File: src/rtl/uart_baud_ctrl.sv
// Run-time baud select controller: pause Tx/Rx, drain frames,
// switch the select, settle for a number of baud ticks, then release.
module uart_baud_ctrl #(
  parameter logic [1:0]  DEFAULT_BAUD_SEL = 2'b00,
  parameter int unsigned SETTLE_TICKS     = 16,
  parameter int unsigned TIMEOUT_CYCLES   = 1048576
) (
  input  logic       clk_i,
  input  logic       rst_ni,
  input  logic       req_valid_i,
  input  logic [1:0] req_sel_i,
  output logic       req_ready_o,
  input  logic       tx_busy_i,
  input  logic       rx_busy_i,
  input  logic       baud_en_i,
  output logic [1:0] baud_sel_o,
  output logic       pause_o,
  output logic       done_o,
  output logic       timeout_o
);

  localparam int TW = $clog2(TIMEOUT_CYCLES + 1);
  localparam int KW = $clog2(SETTLE_TICKS + 1);
  localparam logic [TW-1:0] TMAX = TW'(TIMEOUT_CYCLES - 1);
  localparam logic [KW-1:0] KMAX = KW'(SETTLE_TICKS - 1);

  typedef enum logic [1:0] {
    IDLE, DRAIN, SWITCH, SETTLE
  } state_t;

  state_t        r_state;
  state_t        w_state_nx;
  logic [1:0]    r_sel;
  logic [1:0]    r_pend;
  logic [TW-1:0] r_timer;
  logic [KW-1:0] r_tick;
  logic          r_done;
  logic          r_timeout;
  logic          w_done_nx;
  logic          w_to_nx;
  logic          w_accept;
  logic          w_idle;

  assign w_idle = !tx_busy_i && !rx_busy_i;

  always_comb begin
    w_state_nx = r_state;
    w_done_nx  = 1'b0;
    w_to_nx    = 1'b0;
    w_accept   = 1'b0;
    unique case (r_state)
      IDLE: begin
        if (req_valid_i) begin
          if (req_sel_i == r_sel) begin
            w_done_nx = 1'b1;
          end else begin
            w_accept   = 1'b1;
            w_state_nx = DRAIN;
          end
        end
      end
      DRAIN: begin
        // Drained frames win over a timeout on the same edge
        if (w_idle) begin
          w_state_nx = SWITCH;
        end else if (r_timer == TMAX) begin
          w_state_nx = IDLE;
          w_to_nx    = 1'b1;
        end
      end
      SWITCH: w_state_nx = SETTLE;
      SETTLE: begin
        if (baud_en_i && r_tick == KMAX) begin
          w_state_nx = IDLE;
          w_done_nx  = 1'b1;
        end
      end
      default: w_state_nx = IDLE;
    endcase
  end

  always_ff @(posedge clk_i or negedge rst_ni) begin
    if (!rst_ni) begin
      r_state   <= IDLE;
      r_sel     <= DEFAULT_BAUD_SEL;
      r_pend    <= DEFAULT_BAUD_SEL;
      r_timer   <= '0;
      r_tick    <= '0;
      r_done    <= 1'b0;
      r_timeout <= 1'b0;
    end else begin
      r_state   <= w_state_nx;
      r_done    <= w_done_nx;
      r_timeout <= w_to_nx;
      if (w_accept) r_pend <= req_sel_i;
      if (r_state == SWITCH) r_sel <= r_pend;
      if (r_state != DRAIN) r_timer <= '0;
      else if (r_timer != TMAX) r_timer <= r_timer + TW'(1);
      if (r_state != SETTLE) r_tick <= '0;
      else if (baud_en_i && r_tick != KMAX) r_tick <= r_tick + KW'(1);
    end
  end

  assign req_ready_o = (r_state == IDLE);
  assign pause_o     = (r_state != IDLE);
  assign baud_sel_o  = r_sel;
  assign done_o      = r_done;
  assign timeout_o   = r_timeout;

endmodule

File: config.mk
export PLATFORM = asap7
export DESIGN_NAME = uart_baud_ctrl
export DESIGN_NICKNAME = d
export VERILOG_FILES = /design/src/rtl/uart_baud_ctrl.sv
export SDC_FILE = /design/constraint.sdc
export NUM_CORES = 1
export LEC_CHECK = 0
export ABC_AREA = 1
export BUFFER_PORTS_ARGS = -buffer_cell BUFx2_ASAP7_75t_R
export CAP_MARGIN = 20
export CORE_MARGIN = 1
export CORE_UTILIZATION = 30
export CORNER = BC
export DETAILED_ROUTE_END_ITERATION = 6
export PLACE_DENSITY = 0.53
export RECOVER_POWER = 50
export SLEW_MARGIN = 40
export SYNTH_ARGS = -nofsm -noshare
export SYNTH_HDL_FRONTEND = slang
export SYNTH_SLANG_ARGS = --single-unit
File: constraint.sdc
# times in ps, capacitances in fF
create_clock -name clk_i -period 325 [get_ports clk_i]
set_clock_uncertainty 20 [all_clocks]
set_input_delay 16.25 -clock clk_i [delete_from_list [all_inputs] [get_ports clk_i]]
set_output_delay 16.25 -clock clk_i [all_outputs]
set_load 2 [all_outputs]
==> results of run 1 <==
==> cell type report <==
cell class	count	share of cell area
Multi-Input combinational cell	144	0.432
Sequential cell	34	0.348
Timing Repair Buffer	36	0.0720
Tap cell	74	0.0582
Tie cell	34	0.0401
Inverter	23	0.0271
Clock buffer	8	0.0228
==> through the flow <==
step,instances,utilization,instance area [um^2]
floorplan,239,-,32.0
global placement,325,0.347,34.8
detailed placement,325,0.347,34.8
CTS,353,0.370,37.1
global route,353,0.370,37.1
finish,353,0.370,37.1
==> path summary, 6_finish.rpt <==
| path | slack (ps) | end | start | cells past startpoint |
|---|---|---|---|---|
| setup / recovery | 106 | r_timer[18] | r_timer[0] | 7 |
| hold / removal | 4 | r_tick[3] | baud_en_i | 6 |
| setup reg to reg | 106 | r_timer[18] | r_timer[0] | 7 |
| hold reg to reg | 20 | r_tick[3] | r_tick[3] | 1 |
| max in group asynchronous | 252 | r_tick[1] | rst_ni | 4 |
| min in group asynchronous | 9 | r_timer[14] | rst_ni | 4 |
==> per-layer routing <==
metal	GRT usage	routed length [um]	vias to the layer above
M1	-	-	757
M2	0.0973	207	1061
M3	0.0854	234	42
M4	0.0154	23	11
M5	0.0123	10	0
M6	0	0	0
M7	0	0	-
==> state kept, by name, summed over array words and instances (netlist names) <==
register / cells
r_pend: 2
r_timer: 21
baud_sel_o: 2
r_tick: 5
r_state: 2
timeout_o: 1
done_o: 1
==> power by group <==
group / switching (mW) / internal (mW)
Sequential: 0.0218 / 0.129
Combinational: 0.113 / 0.0740
Clock: 0.0532 / 0.0591
Total: 0.188 / 0.262
==> tightest hold or removal path, stage by stage <==
cell	delay (ps)
BUFx2	10
BUFx2	11
BUFx2	15
NAND3x1	8
OAI21x1	9
AOI21x1	6
==> cells by family (layout without fill, tap and decap cells) <==
| kind of cell | after synthesis | in the layout |
|---|---|---|
| buffers and inverters | 27 | 67 |
| AND/OR/NAND/NOR | 85 | 85 |
| flip-flops | 34 | 34 |
| AO/OA/AOI/OAI | 39 | 39 |
| other | 1 | 34 |
| XOR/XNOR | 20 | 20 |
==> Yosys cell counts <==
| cell type | n |
|---|---|
| NOR2x1 | 39 |
| DFFASRHQNx1 | 34 |
| NAND2x1 | 24 |
| AOI21x1 | 23 |
| INVx1 | 23 |
| XNOR2x2 | 12 |
| XOR2x2 | 8 |
| NAND3x1 | 7 |
| AO21x1 | 5 |
| OAI21x1 | 5 |
| AND2x2 | 4 |
| AND3x1 | 3 |
| NAND2x2 | 3 |
| NOR2x2 | 2 |
| OA21x2 | 2 |
| AO221x1 | 1 |
| AOI211x1 | 1 |
| BUFx12f | 1 |
| BUFx2 | 1 |
| BUFx3 | 1 |
| BUFx6f | 1 |
| NOR3x1 | 1 |
| OA211x2 | 1 |
| OAI22x1 | 1 |
| OR3x1 | 1 |
| OR4x1 | 1 |
| TIEHIx1 | 1 |
==> timing repair <==
action / CTS / global route
resized for setup: 0 / 0
endpoints found under the hold margin: 43 / 0
hold buffers: 20 / 0
==> flow_summary.yaml, run 1 <==
timing:
  timing.final.ws_setup_ps: 106
  fmax_mhz: 4570
  timing.hold.ws_ps: 3.61
  hold_violations: 0
  max-slew-margin-rel: 0.647
  tns_ps: 0
  period_share: 0.674
  rsz0062_at_grt: "false"
  worst_pin_slew_ps: 113
  slew_viol_final: 0
  setup_violations: 0
  finalCriticalPeriod_ps: 219
routing:
  via_count: 1871
  viasPerCell: 5.30
  routed_wl_um: 475
  drt-initial-drc-count: 17
  firstDrtPassIters: 2
  drtAntennaViolNets: 0
  drcViolationCount: 0
  wl_per_cell_um: 1.35
placed_design:
  dp_slack_ps: 109
  place.gp.congestion: 0.519
  portBuffers: 13
  place_hpwl_um: 354
yosys:
  synthTopCellsByArea: "DFFASRHQNx1 (42%), NOR2x1 (11%), AOI21x1 (8.8%)"
  yosys.area_share.simple: 0.273
  synth_top_area_frac: 0.422
  ys_seq_elements: 34
  avgSynthCellArea_um2: 0.148
  synth_comb_area_leader: "simple AND/OR/NAND/NOR gates"
  syn_inst: 206
  synthAdderAreaFrac: 0
  yosysWarnings: 1
  yosysSeqAreaShare: 0.422
  synth_compound_area_frac: 0.147
  syn_area_um2: 30.5
  ys_types: 27
  synth_top_area_cell: "DFFASRHQNx1"
  synth-xor-area-share: 0.105
clocking:
  clkSlewWorstSetupHoldPaths_ps: 24
  cts_max_level: 2
  postCtsSetupRepairBufs: 0
  cts-root-buf: "BUFx2"
  cts_tree: "built"
  insertion_delay_ps: 38
  cts_sinks: 34
  numCtsBuffers: 5
  cts_buffer_depth: 2
global_route:
  grt_pass1_vias: 1840
  grt_overflow: 0
  grt_pass1_wl_um: 824
  grt_start_max_net_pins: 35
  grt_usage: 0.0430
setup_path:
  cp_max_fo: 9
  critPathMaxStageDelay_ps: 56
  crit_chain: "NOR2x2 > NAND2x2 > NOR2x2 > NAND2x2 > OR3x1 > BUFx3 > AOI21x1"
  slowest_stage: "DFFASRHQNx1"
  end_kind: "flip-flop"
  critPathRequiredTime_ps: 337
  worstSetupPathType: "flip-flop to flip-flop"
  start_kind: "flip-flop"
  critPathBufInv: 1
  cpLargestDelayFamily: "simple AND/OR/NAND/NOR gates"
  cp.arrival_ps: 231
final_layout:
  drive_gt1_frac: 0.272
  area_growth_pct: 21.4
  mostFrequentLayoutCells: "NOR2x1 (39), BUFx2 (39), DFFASRHQNx1 (34), TIEHIx1 (34), NAND2x1 (24)"
  multiInputGateArea_um2: 16.0
  final_nets: 286
  regArea_um2: 12.9
  fillers: 484
  n_antenna_cell: 0
die:
  dieHeight_um: 12.1
  coreArea_um2: 100
  die_x_um: 12.1
  die_area_um2: 146
  start_util: 0.304
  ios: 14
  placementRows: 37
power:
  p_leak_nw: 15.9
  total_power_mw: 0.450
  power_density_nw_per_um2: 12100
  max-vdd-ir-drop_v: 0.00307
job:
  maxCapViolations: 0
outcome:
  status: "finished, final reports clean"
worst_hold_path:
  hold_class: "primary input to flip-flop"
(Power assumes the default switching activity.)
==> inputs of run 2 (changes only) <==
==> constraint.sdc (replaced) <==
# times in ps, capacitances in fF
create_clock -name clk_i -period 211 [get_ports clk_i]
set_clock_uncertainty 20 [all_clocks]
set_input_delay 10.55 -clock clk_i [delete_from_list [all_inputs] [get_ports clk_i]]
set_output_delay 10.55 -clock clk_i [all_outputs]
set_load 2 [all_outputs]
==> flow_summary.yaml, run 2 (synthesis gave the netlist of run 1 again) <==
setup_path:
  cp_common_cell: "NAND2x2"
  critPathRequiredTime_ps: 216
  cp_max_fo: 7
  start_kind: "flip-flop"
  critPathBufInv: 1
  critPathMaxStageDelay_ps: 53
  worstSetupPathType: "flip-flop to flip-flop"
  r2r-start: "r_timer[2]"
  cpLargestDelayFamily: "simple AND/OR/NAND/NOR gates"
  ff2ff_setup_slack_ps: 6
  end_kind: "flip-flop"
  slowest_stage: "DFFASRHQNx1"
  crit_chain: "NOR2x1 > NAND2x2 > NOR2x2 > NAND2x2 > OR3x2 > BUFx6f > AOI21x1"
  r2r-end: "r_timer[10]"
  rr_worst_depth: 7
  cp.arrival_ps: 210
clocking:
  cts-root-buf: "BUFx2"
  cts_tree: "built"
  cts_max_level: 2
  numCtsBuffers: 5
  insertion_delay_ps: 39
  clkSlewWorstSetupHoldPaths_ps: 27
  cts_sinks: 34
  cts_buffer_depth: 2
timing:
  period_share: 0.970
  worst_pin_slew_ps: 115
  hold_violations: 0
  slew_viol_final: 0
  setup_violations: 0
  max-slew-margin-rel: 0.640
  timing.final.ws_setup_ps: 6.30
  finalCriticalPeriod_ps: 205
  timing.hold.ws_ps: 0.466
  fmax_mhz: 4890
  tns_ps: 0
power:
  power_density_nw_per_um2: 18200
  sequentialPowerShare: 0.323
  power.internal_mw: 0.410
  switchingPower_mw: 0.303
  p_leak_nw: 19.4
  p_sw_frac: 0.425
  p_clk_frac: 0.251
  max-vdd-ir-drop_v: 0.00671
  power_frac_comb: 0.425
  total_power_mw: 0.713
die:
  dieHeight_um: 12.1
  ios: 14
  start_util: 0.304
  coreArea_um2: 100
  die_x_um: 12.1
  die_area_um2: 146
  placementRows: 37
routing:
  routed_wl_um: 498
  viasPerCell: 5.22
  drt-initial-drc-count: 17
  firstDrtPassIters: 4
  via_count: 1961
  drtAntennaViolNets: 0
  wl_per_cell_um: 1.32
  drcViolationCount: 0
global_route:
  grt_pass1_vias: 1949
  grt_usage: 0.0435
  grt_pass1_wl_um: 840
  grt_overflow: 0
  grt_start_max_net_pins: 35
final_layout:
  final_nets: 309
  drive_gt1_frac: 0.331
  fillers: 520
  fin_cells: 376
  fin_area_um2: 39.3
  largest-register: "r_timer"
  mostFrequentLayoutCells: "BUFx2 (41), NOR2x1 (39), DFFASRHQNx1 (34), TIEHIx1 (34), NAND2x1 (24)"
  post-route-util: 0.391
  multiInputGateArea_um2: 16.0
  reg_top3: "r_timer: 21 flops, r_tick: 5 flops"
  regArea_um2: 12.9
  largest_reg_flops: 21
  n_antenna_cell: 0
  area_growth_pct: 28.7
  layout_commonest_cell: "BUFx2"
placed_design:
  place_hpwl_um: 354
  portBuffers: 13
  place.gp.congestion: 0.523
  dp_slack_ps: 11.8
  placed_cells: 342
  postPlaceCellArea_um2: 36.4
job:
  maxCapViolations: 0
outcome:
  status: "finished, final reports clean"
worst_hold_path:
  hold_class: "primary input to async pin"
## run 2: changes by cell type in the layout (fill, tap and decap cells not counted), sizes merged
cell / before / now
BUF: 44 / 66
INV: 23 / 24
## run 2: final cells by class
type                    count  area share
multi-input cells         144       0.408
clock inverters             1     0.00223
flip-flops and latches     34       0.328
well taps                  74      0.0549
inverters                  23      0.0256
repair buffers             59       0.123
tie cells                  34      0.0379
clock buffers               7      0.0197
## run 2: layer usage
metal,global-route usage,vias to the layer above,routed length [um]
M7,0,-,0
M6,0,0,0
M5,0.0117,0,9
M4,0.0162,10,26
M3,0.0874,48,248
M2,0.0972,1100,214
M1,-,803,-
## run 2: worst max-delay path by stage
stage / from / to / cells after the start
after floorplan: r_timer[0] / r_timer[16] / 8
after global placement: r_timer[5] / r_timer[1] / 7
after detailed placement: r_timer[5] / r_timer[5] / 7
after CTS: r_timer[5] / r_timer[8] / 7
after global routing: r_timer[2] / r_timer[10] / 7
final: r_timer[2] / r_timer[10] / 7
## run 2: worst min-delay path, delay by kind of cell
kind	cells	cell delay, ps
buf+inv	4	79
## run 2: power groups by stage
stage | Sequential (mW) | Combinational [mW] | Clock, mW
after detailed placement | 0.235 | 0.285 | 0
final | 0.230 | 0.303 | 0.179
after global routing | 0.232 | 0.321 | 0.188
after global placement | 0.236 | 0.284 | 0
after floorplan | 0.234 | 0.231 | 0
after CTS | 0.231 | 0.307 | 0.182
## run 2: repair_timing
item                                    in CTS  in global routing
endpoints found under the setup margin       0                  4
hold buffers                                23                  0
setup buffers                                0                  2
endpoints found under the hold margin       44                  0
resized for setup                            0                  4
==> inputs of run 3 (changes only) <==
--- a/config.mk
+++ b/config.mk
@@ -11,7 +11,9 @@
 export CORE_MARGIN = 1
 export CORE_UTILIZATION = 30
 export CORNER = BC
+export CTS_BUF_LIST = BUFx4_ASAP7_75t_R
 export DETAILED_ROUTE_END_ITERATION = 6
+export GPL_TIMING_DRIVEN = 0
 export PLACE_DENSITY = 0.53
 export RECOVER_POWER = 50
 export SLEW_MARGIN = 40
==> flow_summary.yaml, run 3 (synthesis gave the netlist of run 1 again) <==
routing:
  firstDrtPassIters: 3
  m4_length_um: 29
  drtAntennaViolNets: 0
  drt-m2-wl_um: 216
  viasPerCell: 5.13
  wl_per_cell_um: 1.33
  drt-initial-drc-count: 28
  m3_length_um: 259
  drcViolationCount: 0
  via_count: 1982
  routed_wl_um: 515
final_layout:
  largest_reg_flops: 21
  drive_gt1_frac: 0.356
  final_nets: 319
  area_growth_pct: 31.3
  largest-register: "r_timer"
  fillers: 529
  mostFrequentLayoutCells: "NOR2x1 (38), BUFx2 (38), DFFASRHQNx1 (34), TIEHIx1 (34), BUFx3 (29)"
  multiInputGateArea_um2: 16.1
  regArea_um2: 12.9
  reg_top3: "r_timer: 21 flops, r_tick: 5 flops"
  fin_cells: 386
  n_antenna_cell: 0
setup_path:
  critPathBufInv: 2
  rr_worst_depth: 8
  cpLargestDelayFamily: "simple AND/OR/NAND/NOR gates"
  start_kind: "flip-flop"
  r2r-start: "r_timer[13]"
  slowest_stage: "DFFASRHQNx1"
  cp_max_fo: 10
  critPathRequiredTime_ps: 218
  cp_common_cell: "NOR2x1"
  crit_chain: "NOR2x1 > NAND2x1 > NOR2x1 > NAND2x2 > OR3x1 > BUFx6f > BUFx12f > AOI21x1"
  r2r-end: "r_timer[1]"
  ff2ff_setup_slack_ps: 8
  critPathMaxStageDelay_ps: 47
  end_kind: "flip-flop"
  cp.arrival_ps: 210
  worstSetupPathType: "flip-flop to flip-flop"
global_route:
  grt_overflow: 0
  grt_pass1_vias: 1943
  grt_usage: 0.0463
  grt_pass1_wl_um: 875
  grt_start_max_net_pins: 35
die:
  dieHeight_um: 12.1
  ios: 14
  die_x_um: 12.1
  start_util: 0.304
  coreArea_um2: 100
  die_area_um2: 146
  placementRows: 37
timing:
  max-slew-margin-rel: 0.643
  finalCriticalPeriod_ps: 203
  hold_violations: 0
  fmax_mhz: 4920
  worst_pin_slew_ps: 114
  tns_ps: 0
  slew_viol_final: 0
  setup_violations: 0
  period_share: 0.964
placed_design:
  placed_cells: 326
  place_hpwl_um: 347
  portBuffers: 13
  place.gp.congestion: 0.511
clocking:
  cts_tree: "built"
  cts_sinks: 34
  cts_buffer_depth: 2
  clkSlewWorstSetupHoldPaths_ps: 16
  insertion_delay_ps: 41
  cts-root-buf: "BUFx4"
  cts_max_level: 2
  numCtsBuffers: 5
job:
  maxCapViolations: 0
power:
  max-vdd-ir-drop_v: 0.00585
  p_leak_nw: 20.6
  power_density_nw_per_um2: 17800
worst_hold_path:
  hold_class: "primary input to async pin"
outcome:
  status: "finished, final reports clean"
[run 3: changes by cell type in the layout (fill, tap and decap cells not counted), moves of 2 or more]
cell / previous run / this run
BUFx3: 19 / 29
BUFx4: 0 / 6
BUFx2: 41 / 38
INVx2: 0 / 3
BUFx6f: 3 / 1
[run 3: where the power goes]
group | total (mW) | internal (mW) | switching [mW]
Clock | 0.158 | 0.0710 | 0.0866
Combinational | 0.326 | 0.137 | 0.189
Sequential | 0.229 | 0.200 | 0.0291
Total | 0.712 | 0.407 | 0.304
[run 3: layer usage]
| layer | GRT usage | up-vias | share of wire |
|---|---|---|---|
| M7 | 0 | - | 0 |
| M2 | 0.106 | 1107 | 0.42 |
| M1 | - | 823 | - |
| M3 | 0.0916 | 41 | 0.50 |
| M6 | 0 | 0 | 0 |
| M5 | 0.0129 | 0 | 0.017 |
| M4 | 0.0165 | 11 | 0.056 |
[run 3: how the worst max path moves through the flow]
| stage | cells after the start | from | slack, ps | to |
|---|---|---|---|---|
| 3_3_place_gp | 8 | r_timer[0] | -17 | r_timer[9] |
| 5_1_grt | 8 | r_timer[13] | -0.3 | r_timer[1] |
| 6_report | 8 | r_timer[13] | 8 | r_timer[1] |
| 3_5_place_dp | 8 | r_timer[0] | -17 | r_timer[10] |
| 4_1_cts | 8 | r_timer[5] | 0.5 | r_timer[12] |
| 2_1_floorplan | 8 | r_timer[0] | -2 | r_timer[16] |
[run 3: layout make-up]
cell class              count  area share
tie cells                  34      0.0371
clock inverters             2     0.00291
plain buffers               4      0.0146
well taps                  74      0.0538
inverters                  23      0.0255
multi-input cells         144       0.401
clock buffers               6      0.0153
flip-flops and latches     34       0.322
repair buffers             65       0.128
[run 3: worst reg2reg max path, delay by kind of cell (launching register included)]
family | cells | stage delay [ps]
AO/OA/AOI/OAI | 1 | 10
buffers and inverters | 2 | 32
flip-flops | 1 | 47
AND/OR/NAND/NOR | 5 | 81
[run 3: per-stage QoR]
| step | utilization | hold slack (ps) | worst slack (ps) | area [um^2] | power [mW] |
|---|---|---|---|---|---|
| floorplan | - | -26.4 | -1.70 | 32.0 | 0.465 |
| global placement | 0.350 | 8.04 | -17.4 | 35.1 | 0.515 |
| detailed placement | 0.350 | 8.05 | -17.2 | 35.1 | 0.517 |
| CTS | 0.389 | 1.59 | 0.468 | 39.0 | 0.716 |
| global route | 0.399 | 3.12 | -0.277 | 40.1 | 0.742 |
| finish | 0.399 | 1.39 | 7.66 | 40.1 | 0.712 |
[run 3: what timing repair did]
| item | CTS | global route |
|---|---|---|
| hold endpoints to repair | 44 | 0 |
| setup buffers | 16 | 11 |
| pin swaps | 4 | 8 |
| endpoints found under the setup margin | 21 | 13 |
| resized for setup | 1 | 2 |
| hold buffers | 25 | 0 |
